## src/rtl/sram_port_arbiter.sv

```systemverilog
// Two-port arbiter for the shared group SRAM: scan-chain port vs. core port.
// One transaction at a time (IDLE -> BUSY -> RESP), with a watchdog that aborts unacknowledged accesses.
module sram_port_arbiter #(
  parameter int unsigned ADDR_W      = 11,
  parameter int unsigned DATA_W      = 32,
  parameter int unsigned TIMEOUT_CYC = 64,
  parameter int unsigned SCAN_PRIO   = 0
) (
  input  logic              clk,
  input  logic              rst_n,
  input  logic              scan_ren,
  input  logic              scan_wen,
  input  logic [ADDR_W-1:0] scan_addr,
  input  logic [DATA_W-1:0] scan_wdata,
  input  logic [1:0]        scan_seg_id,
  input  logic              scan_id_sel,
  output logic [DATA_W-1:0] scan_rdata,
  output logic              scan_ready,
  output logic              scan_err,
  input  logic              core_ren,
  input  logic              core_wen,
  input  logic [ADDR_W-1:0] core_addr,
  input  logic [DATA_W-1:0] core_wdata,
  input  logic [1:0]        core_seg_id,
  input  logic              core_id_sel,
  output logic [DATA_W-1:0] core_rdata,
  output logic              core_ready,
  output logic              core_err,
  output logic              sram_ren,
  output logic              sram_wen,
  output logic [ADDR_W-1:0] sram_addr,
  output logic [DATA_W-1:0] sram_wdata,
  output logic [1:0]        sram_seg_id,
  output logic              sram_id_sel,
  input  logic [DATA_W-1:0] sram_rdata,
  input  logic              sram_ready,
  output logic              busy,
  output logic              grant_core
);

  localparam int unsigned CNT_W = (TIMEOUT_CYC > 2) ? $clog2(TIMEOUT_CYC) : 1;
  localparam logic [CNT_W-1:0] CNT_MAX = CNT_W'(TIMEOUT_CYC - 1);

  typedef enum logic [1:0] {S_IDLE, S_BUSY, S_RESP} state_t;

  state_t              r_state, w_state_nxt;
  logic [CNT_W-1:0]    r_cnt, w_cnt_nxt;
  logic                r_last_core, w_last_core_nxt;
  logic                r_grant_core, w_grant_core_nxt;
  logic                r_busy, w_busy_nxt;
  logic                r_sram_ren, w_sram_ren_nxt;
  logic                r_sram_wen, w_sram_wen_nxt;
  logic [ADDR_W-1:0]   r_addr, w_addr_nxt;
  logic [DATA_W-1:0]   r_wdata, w_wdata_nxt;
  logic [1:0]          r_seg_id, w_seg_id_nxt;
  logic                r_id_sel, w_id_sel_nxt;
  logic [DATA_W-1:0]   r_scan_rdata, w_scan_rdata_nxt;
  logic [DATA_W-1:0]   r_core_rdata, w_core_rdata_nxt;
  logic                r_scan_ready, w_scan_ready_nxt;
  logic                r_core_ready, w_core_ready_nxt;
  logic                r_scan_err, w_scan_err_nxt;
  logic                r_core_err, w_core_err_nxt;
  logic [DATA_W-1:0]   w_resp_rdata;
  logic                w_resp_err;

  logic w_req_scan, w_req_core, w_rr_core_turn, w_pick_core;

  assign w_req_scan     = scan_ren | scan_wen;
  assign w_req_core     = core_ren | core_wen;
  // Round-robin: on a tie the core wins only if scan owned the previous transaction
  assign w_rr_core_turn = (SCAN_PRIO == 0) ? ~r_last_core : 1'b0;
  assign w_pick_core    = w_req_core & (~w_req_scan | w_rr_core_turn);

  always_comb begin
    w_state_nxt      = r_state;
    w_cnt_nxt        = r_cnt;
    w_last_core_nxt  = r_last_core;
    w_grant_core_nxt = r_grant_core;
    w_busy_nxt       = r_busy;
    w_sram_ren_nxt   = r_sram_ren;
    w_sram_wen_nxt   = r_sram_wen;
    w_addr_nxt       = r_addr;
    w_wdata_nxt      = r_wdata;
    w_seg_id_nxt     = r_seg_id;
    w_id_sel_nxt     = r_id_sel;
    w_scan_rdata_nxt = r_scan_rdata;
    w_core_rdata_nxt = r_core_rdata;
    w_scan_ready_nxt = 1'b0;
    w_core_ready_nxt = 1'b0;
    w_scan_err_nxt   = 1'b0;
    w_core_err_nxt   = 1'b0;
    w_resp_rdata     = '0;
    w_resp_err       = 1'b0;

    unique case (r_state)
      S_IDLE: begin
        if (w_req_scan | w_req_core) begin
          w_state_nxt      = S_BUSY;
          w_busy_nxt       = 1'b1;
          w_cnt_nxt        = '0;
          w_grant_core_nxt = w_pick_core;
          w_last_core_nxt  = w_pick_core;
          // A simultaneous ren+wen is treated as a write
          if (w_pick_core) begin
            w_sram_wen_nxt = core_wen;
            w_sram_ren_nxt = ~core_wen;
            w_addr_nxt     = core_addr;
            w_wdata_nxt    = core_wdata;
            w_seg_id_nxt   = core_seg_id;
            w_id_sel_nxt   = core_id_sel;
          end else begin
            w_sram_wen_nxt = scan_wen;
            w_sram_ren_nxt = ~scan_wen;
            w_addr_nxt     = scan_addr;
            w_wdata_nxt    = scan_wdata;
            w_seg_id_nxt   = scan_seg_id;
            w_id_sel_nxt   = scan_id_sel;
          end
        end
      end
      S_BUSY: begin
        w_cnt_nxt = r_cnt + CNT_W'(1);
        // sram_ready takes precedence over a coincident watchdog expiry
        if (sram_ready || (r_cnt == CNT_MAX)) begin
          w_state_nxt    = S_RESP;
          w_sram_ren_nxt = 1'b0;
          w_sram_wen_nxt = 1'b0;
          w_resp_err     = ~sram_ready;
          w_resp_rdata   = (sram_ready && r_sram_ren) ? sram_rdata : '0;
          if (r_grant_core) begin
            w_core_rdata_nxt = w_resp_rdata;
            w_core_ready_nxt = 1'b1;
            w_core_err_nxt   = w_resp_err;
          end else begin
            w_scan_rdata_nxt = w_resp_rdata;
            w_scan_ready_nxt = 1'b1;
            w_scan_err_nxt   = w_resp_err;
          end
        end
      end
      S_RESP: begin
        w_state_nxt = S_IDLE;
        w_busy_nxt  = 1'b0;
        w_cnt_nxt   = '0;
      end
      default: w_state_nxt = S_IDLE;
    endcase
  end

  always_ff @(posedge clk or negedge rst_n) begin
    if (!rst_n) r_state <= S_IDLE;
    else        r_state <= w_state_nxt;
  end

  always_ff @(posedge clk or negedge rst_n) begin
    if (!rst_n) begin
      r_cnt        <= '0;
      r_last_core  <= 1'b1;
      r_grant_core <= 1'b0;
      r_busy       <= 1'b0;
      r_sram_ren   <= 1'b0;
      r_sram_wen   <= 1'b0;
      r_addr       <= '0;
      r_wdata      <= '0;
      r_seg_id     <= '0;
      r_id_sel     <= 1'b0;
      r_scan_rdata <= '0;
      r_core_rdata <= '0;
      r_scan_ready <= 1'b0;
      r_core_ready <= 1'b0;
      r_scan_err   <= 1'b0;
      r_core_err   <= 1'b0;
    end else begin
      r_cnt        <= w_cnt_nxt;
      r_last_core  <= w_last_core_nxt;
      r_grant_core <= w_grant_core_nxt;
      r_busy       <= w_busy_nxt;
      r_sram_ren   <= w_sram_ren_nxt;
      r_sram_wen   <= w_sram_wen_nxt;
      r_addr       <= w_addr_nxt;
      r_wdata      <= w_wdata_nxt;
      r_seg_id     <= w_seg_id_nxt;
      r_id_sel     <= w_id_sel_nxt;
      r_scan_rdata <= w_scan_rdata_nxt;
      r_core_rdata <= w_core_rdata_nxt;
      r_scan_ready <= w_scan_ready_nxt;
      r_core_ready <= w_core_ready_nxt;
      r_scan_err   <= w_scan_err_nxt;
      r_core_err   <= w_core_err_nxt;
    end
  end

  assign scan_rdata  = r_scan_rdata;
  assign scan_ready  = r_scan_ready;
  assign scan_err    = r_scan_err;
  assign core_rdata  = r_core_rdata;
  assign core_ready  = r_core_ready;
  assign core_err    = r_core_err;
  assign sram_ren    = r_sram_ren;
  assign sram_wen    = r_sram_wen;
  assign sram_addr   = r_addr;
  assign sram_wdata  = r_wdata;
  assign sram_seg_id = r_seg_id;
  assign sram_id_sel = r_id_sel;
  assign busy        = r_busy;
  assign grant_core  = r_grant_core;

endmodule

```

## config.mk

```make
export PLATFORM = ihp-sg13g2
export DESIGN_NAME = sram_port_arbiter
export DESIGN_NICKNAME = d
export VERILOG_FILES = /design/src/rtl/sram_port_arbiter.sv
export SDC_FILE = /design/constraint.sdc
export NUM_CORES = 1
export LEC_CHECK = 0
export BUFFER_PORTS_ARGS = -buffer_cell sg13g2_buf_2
export CORE_ASPECT_RATIO = 1.4
export CORE_MARGIN = 25
export CORE_UTILIZATION = 50
export CTS_CLUSTER_DIAMETER = 40
export CTS_CLUSTER_SIZE = 4
export DETAILED_ROUTE_END_ITERATION = 12
export PLACE_DENSITY_LB_ADDON = 0.05
export SYNTH_ARGS = -nofsm -noshare
export SYNTH_HDL_FRONTEND = slang
export SYNTH_SLANG_ARGS = --single-unit
```

## constraint.sdc

```tcl
create_clock -name clk -period 1.32 [get_ports clk]
set_clock_uncertainty 0.05 [all_clocks]
set_input_delay 0.264 -clock clk [delete_from_list [all_inputs] [get_ports clk]]
set_output_delay 0.264 -clock clk [all_outputs]
set_load 0.005 [all_outputs]
```

==> flow_metrics.tcl, run 1 <==
set metrics [dict create \
    run_status "finished with violations" \
    violations "max-fanout violations" \
    drv_fanout 1 \
    worst_ep_required_time_ps 1500 \
    power.switching_mw 4.31 \
    synth_comb_area_leader "compound AO/OA/AOI/OAI gates" \
    worst_pin_slew_ps 239 \
    pre_cts_ws_ps -39.3 \
    drcViolationCount 0 \
    fin_util_pct 71.2 \
    synth-xor-area-share_pct 0.141 \
    seq_power_share_pct 46.9 \
    dieArea_mm2 0.0377 \
    cp_max_fo 7 \
    fin_hold_ws_ps 41.8 \
    ios 249 \
    ctsLongestPathBuffers 3 \
    wire_per_inst_um 30.3 \
    numCtsBuffers 49 \
    leakage_nw 487 \
    layout_commonest_cell "buf_2" \
    ant_nets 0 \
    rows 44 \
    area_growth_pct 38.7 \
    power_mw 17.4 \
    die_x_um 171 \
    synthMuxAreaShare_pct 0 \
    taps 0 \
    fin_crit_ps 1240 \
    antennaDiodeCount 0 \
    post-place-cells 859 \
    synth_compound_area_share_pct 22.5 \
    startpoint_type "flop" \
    setup-tns-final_ps 0 \
    fin_nets 1042 \
    placed_area_mm2 0.0128 \
    vias_per_cell 5.89 \
    yosys_warnings 1 \
    syn_inst 561 \
    hold_viol 0 \
    relSlewSlack_pct 90.5 \
    criticalPathCategory "flop to flop" \
    crit_start "r_cnt[0]$_DFFE_PN0P_" \
    ys_seq_elements 127 \
    synth-simple-area-share_pct 6.94 \
    rsz0062_at_grt "false" \
    grt_pass1_wl_um 40400 \
    clk_latency_ps 360 \
    drt_iter0_drc 369 \
    cp-end-kind "flop" \
    start_util_pct 51.3 \
    routabilityCongestion 0.638 \
    vias 5357 \
    synth_area_per_cell_um2 18.4 \
    dr.pass1.iters 6 \
    r2r_start "r_cnt[0]$_DFFE_PN0P_" \
    fmax_mhz 810 \
    sw_frac_of_total_pct 24.8 \
    antenna_found_initial 0 \
    clk_pin_slew_ps 20 \
    critPathMaxStageDelay_ps 240 \
    drt-total-wl_um 27500 \
    rrSetupSlack_ps 80 \
    grt_pass1_vias 5578 \
    critPathBufInv 2 \
    drv_slew 0 \
    tritoncts "built" \
    maxCapViolations 0 \
    core_mm2 0.0201 \
    cpMaxStageDelayCell "dfrbpq_1" \
    final_design_area_no_fill_mm2 0.0143 \
    cts-root-buf "buf_8" \
    dp.final_hpwl_um 22300 \
    fin_ws_ps 84.7 \
    ir_worst_vdd_uv 21000 \
    drive_gt1_share_pct 37.4 \
    internal_power_mw 13.0 \
    path_common_cell "o21ai_1" \
    crit_family "compound AO/OA/AOI/OAI gates" \
    layout_common_cells "271 x buf_2, 182 x o21ai_1, 127 x dfrbpq_1" \
    finalCritPeriodShare_pct 93.6 \
    grt_usage_pct 9.71 \
    powerDensity_mw_per_mm2 1210 \
    syn_area_mm2 0.0103 \
    fillers 926 \
    crit_path_cell_trace "and3_1, a21oi_2, buf_4, buf_2, o21ai_1, o21ai_1" \
    clkPwrFrac_pct 28.7 \
    syn-num-nets 692 \
    worstPathArrival_ps 1420 \
    overflow 0 \
    yosysSeqAreaShare_pct 60.3 \
    hp-start "sram_rdata[12]" \
    dieHeight_um 220 \
    synthDistinctLibCells 26 \
    htree_levels 5 \
    grt_max_degree 17 \
    final_cells 910 \
    setup_viol 0 \
    clock-sinks 127 \
    numPortBuffers 248 \
    hp-class "primary input to flop" \
    p_comb_share_pct 24.4 \
]
## final timing paths
check	endpoint	cells after the start
worst max-delay path	scan_rdata[10]$_DFFE_PN0P_	6
worst min-delay path	core_rdata[12]$_DFFE_PN0P_	3
worst max register to register	scan_rdata[10]$_DFFE_PN0P_	6
worst min register to register	busy$_DFFE_PN0P_	2
max in group asynchronous	core_rdata[24]$_DFFE_PN0P_	3
min in group asynchronous	sram_wdata[29]$_DFFE_PN0P_	1
## worst reg2reg max path, delay by kind of cell, from the launching register on
| family | cells | stage delay [ps] |
|---|---|---|
| flip-flops | 1 | 240 |
| AO/OA/AOI/OAI | 3 | 380 |
| AND/OR/NAND/NOR | 1 | 200 |
| buffers and inverters | 2 | 250 |
## sequential cells by signal (all words and copies together) (netlist names)
register and flops:
scan_rdata 32, scan_ready 1, sram_addr 11, r_state 2
core_ready 1, core_err 1, sram_wdata 32, sram_seg_id 2
core_rdata 32, sram_id_sel 1, busy 1, scan_err 1
sram_ren 1, sram_wen 1, r_last_core 1, r_cnt 6
grant_core 1
## timing repair
item / in CTS / in global routing
hold buffers: 0 / 0
gates resized for setup: 1 / 1
setup buffers: 0 / 1
setup endpoints to repair: 1 / 3
endpoints found under the hold margin: 0 / 0
## power by group through the flow
stage | logic, mW | clock network [mW] | registers [mW]
floorplan | 2.16 | 0 | 8.06
global placement | 4.13 | 0 | 8.15
detailed placement | 4.25 | 0 | 8.16
CTS | 4.26 | 5.02 | 8.15
global route | 4.70 | 5.21 | 8.27
finish | 4.23 | 4.99 | 8.14
## synthesized netlist by cell type (all sizes together)
cell    number  area [µm²]
a21o         1        12.7
a21oi        6        54.4
a221oi       2        29.0
a22oi       53         575
and2         3        27.2
and3         2        25.4
buf         48         742
dfrbpq     127        6220
inv         56         305
nand2       38         276
nand2b       4        36.3
nand3        9        81.6
nand3b       1        12.7
nand4        1        10.9
nor2         8        58.1
nor2b        8        72.6
nor3         3        27.2
nor4         1        21.8
o21ai      182        1650
or2          6        54.4
or3          1        12.7
xor2         1        14.5
## logic make-up (layout without fill, tap and decap cells)
group / after synthesis / after routing
AO/OA/AOI/OAI: 244 / 244
XOR/XNOR: 1 / 1
buffers and inverters: 104 / 453
flip-flops: 127 / 127
AND/OR/NAND/NOR: 85 / 85
## per-layer routing
metal / vias up / wire length (µm) / share of wire, % / GRT usage [%]
Metal1: 2749 / - / - / -
Metal2: 2492 / 13700 / 50 / 23.2
Metal3: 116 / 13300 / 48 / 16.2
Metal4: 0 / 578 / 2.1 / 0.107
Metal5: - / 0 / 0 / 0
## cell type report
cell class,instances,area (µm²),area share (%)
flip-flops and latches,127,6220,43.4
inverters,56,305,2.13
multi-input cells,330,3060,21.4
clock buffers,49,1500,10.5
clock inverters,1,5.44,0.0380
repair buffers,347,3220,22.5
Power figures use the tool's default switching activity.
==> run 2: changes to the inputs <==
--- a/config.mk
+++ b/config.mk
@@ -6,7 +6,7 @@
 export NUM_CORES = 1
 export LEC_CHECK = 0
 export BUFFER_PORTS_ARGS = -buffer_cell sg13g2_buf_2
-export CORE_ASPECT_RATIO = 1.4
+export CORE_ASPECT_RATIO = 2
 export CORE_MARGIN = 25
 export CORE_UTILIZATION = 50
 export CTS_CLUSTER_DIAMETER = 40
==> flow_metrics.tcl, run 2 (synthesized netlist as in run 1, its figures left out) <==
set metrics [dict create \
    r2r_start "r_cnt[1]$_DFFE_PN0P_" \
    path_common_cell "o21ai_1" \
    fin_crit_ps 1250 \
    setup_viol 0 \
    hold_viol 0 \
    cts-root-buf "buf_8" \
    maxCapViolations 0 \
    vias 5489 \
    taps 0 \
    finalCritPeriodShare_pct 94.4 \
    rrSetupSlack_ps 70 \
    p_comb_share_pct 24.6 \
    core_mm2 0.0202 \
    relSlewSlack_pct 90.6 \
    cpMaxStageDelayCell "dfrbpq_1" \
    cp_max_fo 8 \
    ir_worst_vdd_uv 9600 \
    hp-start "sram_rdata[9]" \
    layout_commonest_cell "buf_2" \
    drive_gt1_share_pct 37.5 \
    fmax_mhz 803 \
    crit_path_cell_trace "and3_1, a21oi_1, buf_4, buf_1, o21ai_1, o21ai_1" \
    ant_nets 0 \
    drt_iter0_drc 331 \
    clkPwrFrac_pct 28.7 \
    criticalPathCategory "flop to flop" \
    ios 249 \
    timing.rr.end "core_rdata[24]$_DFFE_PN0P_" \
    overflow 0 \
    antenna_found_initial 0 \
    dp.final_hpwl_um 22400 \
    postCtsSetupBuffers 0 \
    cp-end-kind "flop" \
    drv_slew 0 \
    htree_levels 5 \
    crit_family "compound AO/OA/AOI/OAI gates" \
    ctsHoldBuffers 0 \
    drt-total-wl_um 27900 \
    run_status "finished with violations" \
    seq_power_share_pct 46.7 \
    worstHoldEndpoint "core_rdata[9]$_DFFE_PN0P_" \
    sw_frac_of_total_pct 24.9 \
    grt_pass1_vias 5614 \
    antennaDiodeCount 0 \
    drv_fanout 1 \
    ctsLongestPathBuffers 3 \
    hp-class "primary input to flop" \
    vias_per_cell 6.00 \
    worst_ep_required_time_ps 1500 \
    internal_power_mw 13.1 \
    layout_common_cells "269 x buf_2, 182 x o21ai_1, 127 x dfrbpq_1" \
    rsz0062_at_grt "false" \
    r2r_cells 6 \
    routabilityCongestion 0.620 \
    grt_pass1_wl_um 41200 \
    drcViolationCount 0 \
    leakage_nw 487 \
    worstPathArrival_ps 1430 \
    fin_nets 1047 \
    clk_latency_ps 360 \
    clk_pin_slew_ps 20 \
    final_cells 915 \
    numPortBuffers 248 \
    startpoint_type "flop" \
    grt_usage_pct 9.69 \
    dieHeight_um 253 \
    tritoncts "built" \
    setup-tns-final_ps 0 \
    critPathMaxStageDelay_ps 240 \
    area_growth_pct 39.3 \
    pre_cts_ws_ps 18.1 \
    numCtsBuffers 49 \
    grt_max_degree 17 \
    start_util_pct 51.1 \
    holdPathStages 3 \
    cts_resized 0 \
    wire_per_inst_um 30.5 \
    violations "max-fanout violations" \
    post-place-cells 865 \
    power.switching_mw 4.35 \
    worst_pin_slew_ps 235 \
    fin_ws_ps 74.1 \
    powerDensity_mw_per_mm2 1210 \
    critPathBufInv 2 \
    dr.pass1.iters 4 \
    rows 53 \
    clock-sinks 127 \
    dieArea_mm2 0.0384 \
    die_x_um 152 \
]
==> run 2: layer usage <==
layer / wire length [µm] / global-route usage [%]
Metal3: 13800 / 16.6
Metal4: 1050 / 0.537
Metal2: 13000 / 22.2
Metal5: 2 / 0
==> run 2: power by group through the flow <==
| stage | registers [mW] | clock network, mW | logic [mW] |
|---|---|---|---|
| 6_report | 8.14 | 5.00 | 4.28 |
| 5_1_grt | 8.28 | 5.24 | 4.73 |
| 4_1_cts | 8.15 | 5.04 | 4.29 |
| 3_5_place_dp | 8.16 | 0 | 4.28 |
| 3_3_place_gp | 8.16 | 0 | 4.14 |
| 2_1_floorplan | 8.06 | 0 | 2.16 |
==> run 2: layout make-up <==
| class | count | area (µm²) |
|---|---|---|
| clock buffers | 49 | 1500 |
| clock inverters | 1 | 5.44 |
| fillers | 932 | 5810 |
| inverters | 56 | 305 |
| multi-input cells | 330 | 3060 |
| flip-flops and latches | 127 | 6220 |
| repair buffers | 352 | 3290 |
==> run 2: tightest hold or removal path, cell delays in order <==
cell,delay (ps)
buf_2,60
nand2_1,40
o21ai_1,50
==> run 2: through the flow <==
stage               power, mW  util (%)  hold WS [ps]  cell area (µm²)
floorplan                10.2         -           226            10300
global placement         12.3      63.7           228            12900
global route             18.2      71.2          18.6            14400
CTS                      17.5      71.2          21.9            14400
detailed placement       12.4      63.7           233            12900
finish                   17.4      71.2          43.5            14400
==> run 2: how the worst max path moves through the flow <==
stage               slack (ps)                    endpoint  cells after the start                 start
floorplan                  290    sram_addr[0]$_DFFE_PN0P_                      7              scan_ren
CTS                        100  core_rdata[26]$_DFFE_PN0P_                      6  r_cnt[1]$_DFFE_PN0P_
global placement            30  sram_seg_id[0]$_DFFE_PN0P_                      8              core_wen
finish                      70  core_rdata[24]$_DFFE_PN0P_                      6  r_cnt[1]$_DFFE_PN0P_
global route                 2  core_rdata[26]$_DFFE_PN0P_                      6  r_cnt[1]$_DFFE_PN0P_
detailed placement          20   sram_wdata[3]$_DFFE_PN0P_                      8              scan_wen
==> run 3: changes to the inputs <==
--- a/config.mk
+++ b/config.mk
@@ -8,10 +8,11 @@
 export BUFFER_PORTS_ARGS = -buffer_cell sg13g2_buf_2
 export CORE_ASPECT_RATIO = 2
 export CORE_MARGIN = 25
-export CORE_UTILIZATION = 50
+export CORE_UTILIZATION = 53
 export CTS_CLUSTER_DIAMETER = 40
 export CTS_CLUSTER_SIZE = 4
 export DETAILED_ROUTE_END_ITERATION = 12
+export HOLD_SLACK_MARGIN = 0.06
 export PLACE_DENSITY_LB_ADDON = 0.05
 export SYNTH_ARGS = -nofsm -noshare
 export SYNTH_HDL_FRONTEND = slang
==> constraint.sdc (replaced) <==
create_clock -name clk -period 1.5 [get_ports clk]
set_clock_uncertainty 0.05 [all_clocks]
set_input_delay 0.3 -clock clk [delete_from_list [all_inputs] [get_ports clk]]
set_output_delay 0.3 -clock clk [all_outputs]
set_load 0.005 [all_outputs]
==> flow_metrics.tcl, run 3 (synthesized netlist as in run 1, its figures left out) <==
set metrics [dict create \
    antenna_found_initial 0 \
    worst_pin_slew_ps 252 \
    taps 0 \
    rsz0062_at_grt "false" \
    worst_ep_required_time_ps 1680 \
    drt-total-wl_um 27700 \
    power_mw 15.2 \
    ir_worst_vdd_uv 11300 \
    powerDensity_mw_per_mm2 1060 \
    critPathMaxStageDelay_ps 180 \
    violations "max-fanout violations" \
    crit_path_cell_trace "buf_1, or2_1, a221oi_1, buf_2, buf_2, buf_1, a22oi_1, o21ai_1" \
    criticalPathCategory "flop to flop" \
    drv_fanout 1 \
    postCtsSetupBuffers 0 \
    ios 249 \
    tritoncts "built" \
    layout_commonest_cell "buf_2" \
    wire_per_inst_um 29.9 \
    die_x_um 149 \
    start_util_pct 54.7 \
    startpoint_type "flop" \
    numCtsBuffers 49 \
    grt_pass1_wl_um 41400 \
    fin_ws_ps 131 \
    grt_pass1_vias 5743 \
    numPortBuffers 248 \
    clk_latency_ps 370 \
    routabilityCongestion 0.613 \
    overflow 0 \
    hp-class "primary input to flop" \
    finalCritPeriodShare_pct 91.3 \
    cp-end-kind "flop" \
    metal2_usage_pct 23.9 \
    fillers 794 \
    layout_common_cells "259 x buf_2, 182 x o21ai_1, 127 x dfrbpq_1" \
    clock-sinks 127 \
    dr.pass1.iters 4 \
    cts-root-buf "buf_8" \
    dieHeight_um 247 \
    maxCapViolations 0 \
    fin_crit_ps 1370 \
    setup_viol 0 \
    drt_iter0_drc 420 \
    grt_usage_pct 10.3 \
    vias_per_cell 5.89 \
    fin_nets 1057 \
    leakage_nw 412 \
    pre_cts_ws_ps 57.1 \
    cpMaxStageDelayCell "dfrbpq_1" \
    drive_gt1_share_pct 34.2 \
    clk_pin_slew_ps 20 \
    grt_max_degree 17 \
    vias 5444 \
    fmax_mhz 730 \
    dp.final_hpwl_um 22400 \
    ant_nets 0 \
    cp_max_fo 8 \
    drcViolationCount 0 \
    setup-tns-final_ps 0 \
    dieArea_mm2 0.0368 \
    grtUsagemetal3_pct 17.9 \
    drv_slew 0 \
    top_usage_layer "Metal2" \
    core_mm2 0.0189 \
    antennaDiodeCount 0 \
    relSlewSlack_pct 90.0 \
    area_growth_pct 38.7 \
    ctsLongestPathBuffers 3 \
    worstPathArrival_ps 1550 \
    gr-usage-metal4_pct 0.0864 \
    hold_viol 0 \
    htree_levels 5 \
    rows 51 \
    run_status "finished with violations" \
]
==> run 3: what timing repair did <==
item | CTS | global route
hold buffers | 1 | 4
endpoints found under the hold margin | 1 | 4
gates resized for setup | 0 | 0
==> run 3: power breakdown <==
group	total, mW	internal [mW]	switching, mW
sequential	7.15	6.63	0.525
combinational	3.65	1.61	2.03
clock	4.39	3.15	1.23
==> run 3: routing by layer <==
| metal | up-vias | wire length [µm] |
|---|---|---|
| Metal1 | 2792 | - |
| Metal2 | 2514 | 13100 |
| Metal3 | 136 | 13900 |
| Metal4 | 2 | 660 |
| Metal5 | - | 13 |
==> run 3: final timing paths <==
check                                           start                         end  slack [ps]  cells past startpoint
max                            r_state[0]$_DFFE_PN0P_    sram_addr[8]$_DFFE_PN0P_         130                      8
min                                    sram_rdata[28]  core_rdata[28]$_DFFE_PN0P_          80                      3
max reg2reg                    r_state[0]$_DFFE_PN0P_    sram_addr[8]$_DFFE_PN0P_         130                      8
min reg2reg                scan_rdata[31]$_DFFE_PN0P_  scan_rdata[31]$_DFFE_PN0P_         240                      2
max in group asynchronous                       rst_n  scan_rdata[14]$_DFFE_PN0P_         660                      4
min in group asynchronous                       rst_n      r_state[0]$_DFFE_PN0P_         270                      2
==> run 3: metrics by stage <==
stage	cell area [µm²]	util [%]	hold slack [ps]	std cells
after floorplan	10300	-	226	561
after global placement	12700	67.4	229	869
after detailed placement	12700	67.4	233	870
after CTS	14300	75.5	61.8	921
after global routing	14300	75.9	60.5	925
final	14300	75.9	80.4	925
==> run 3: critical path: cells and delay by family, from the launching register on <==
family	cells	cell delay, ps
buffers and inverters	4	570
AO/OA/AOI/OAI	3	270
flip-flops	1	180
AND/OR/NAND/NOR	1	150
==> run 3: layout make-up <==
type,count,area [µm²],area share (%)
Multi-Input combinational cell,330,3060,21.3
Timing Repair Buffer,362,3230,22.6
Clock inverter,1,5.44,0.0380
Inverter,56,305,2.13
Clock buffer,49,1500,10.5
Sequential cell,127,6220,43.4
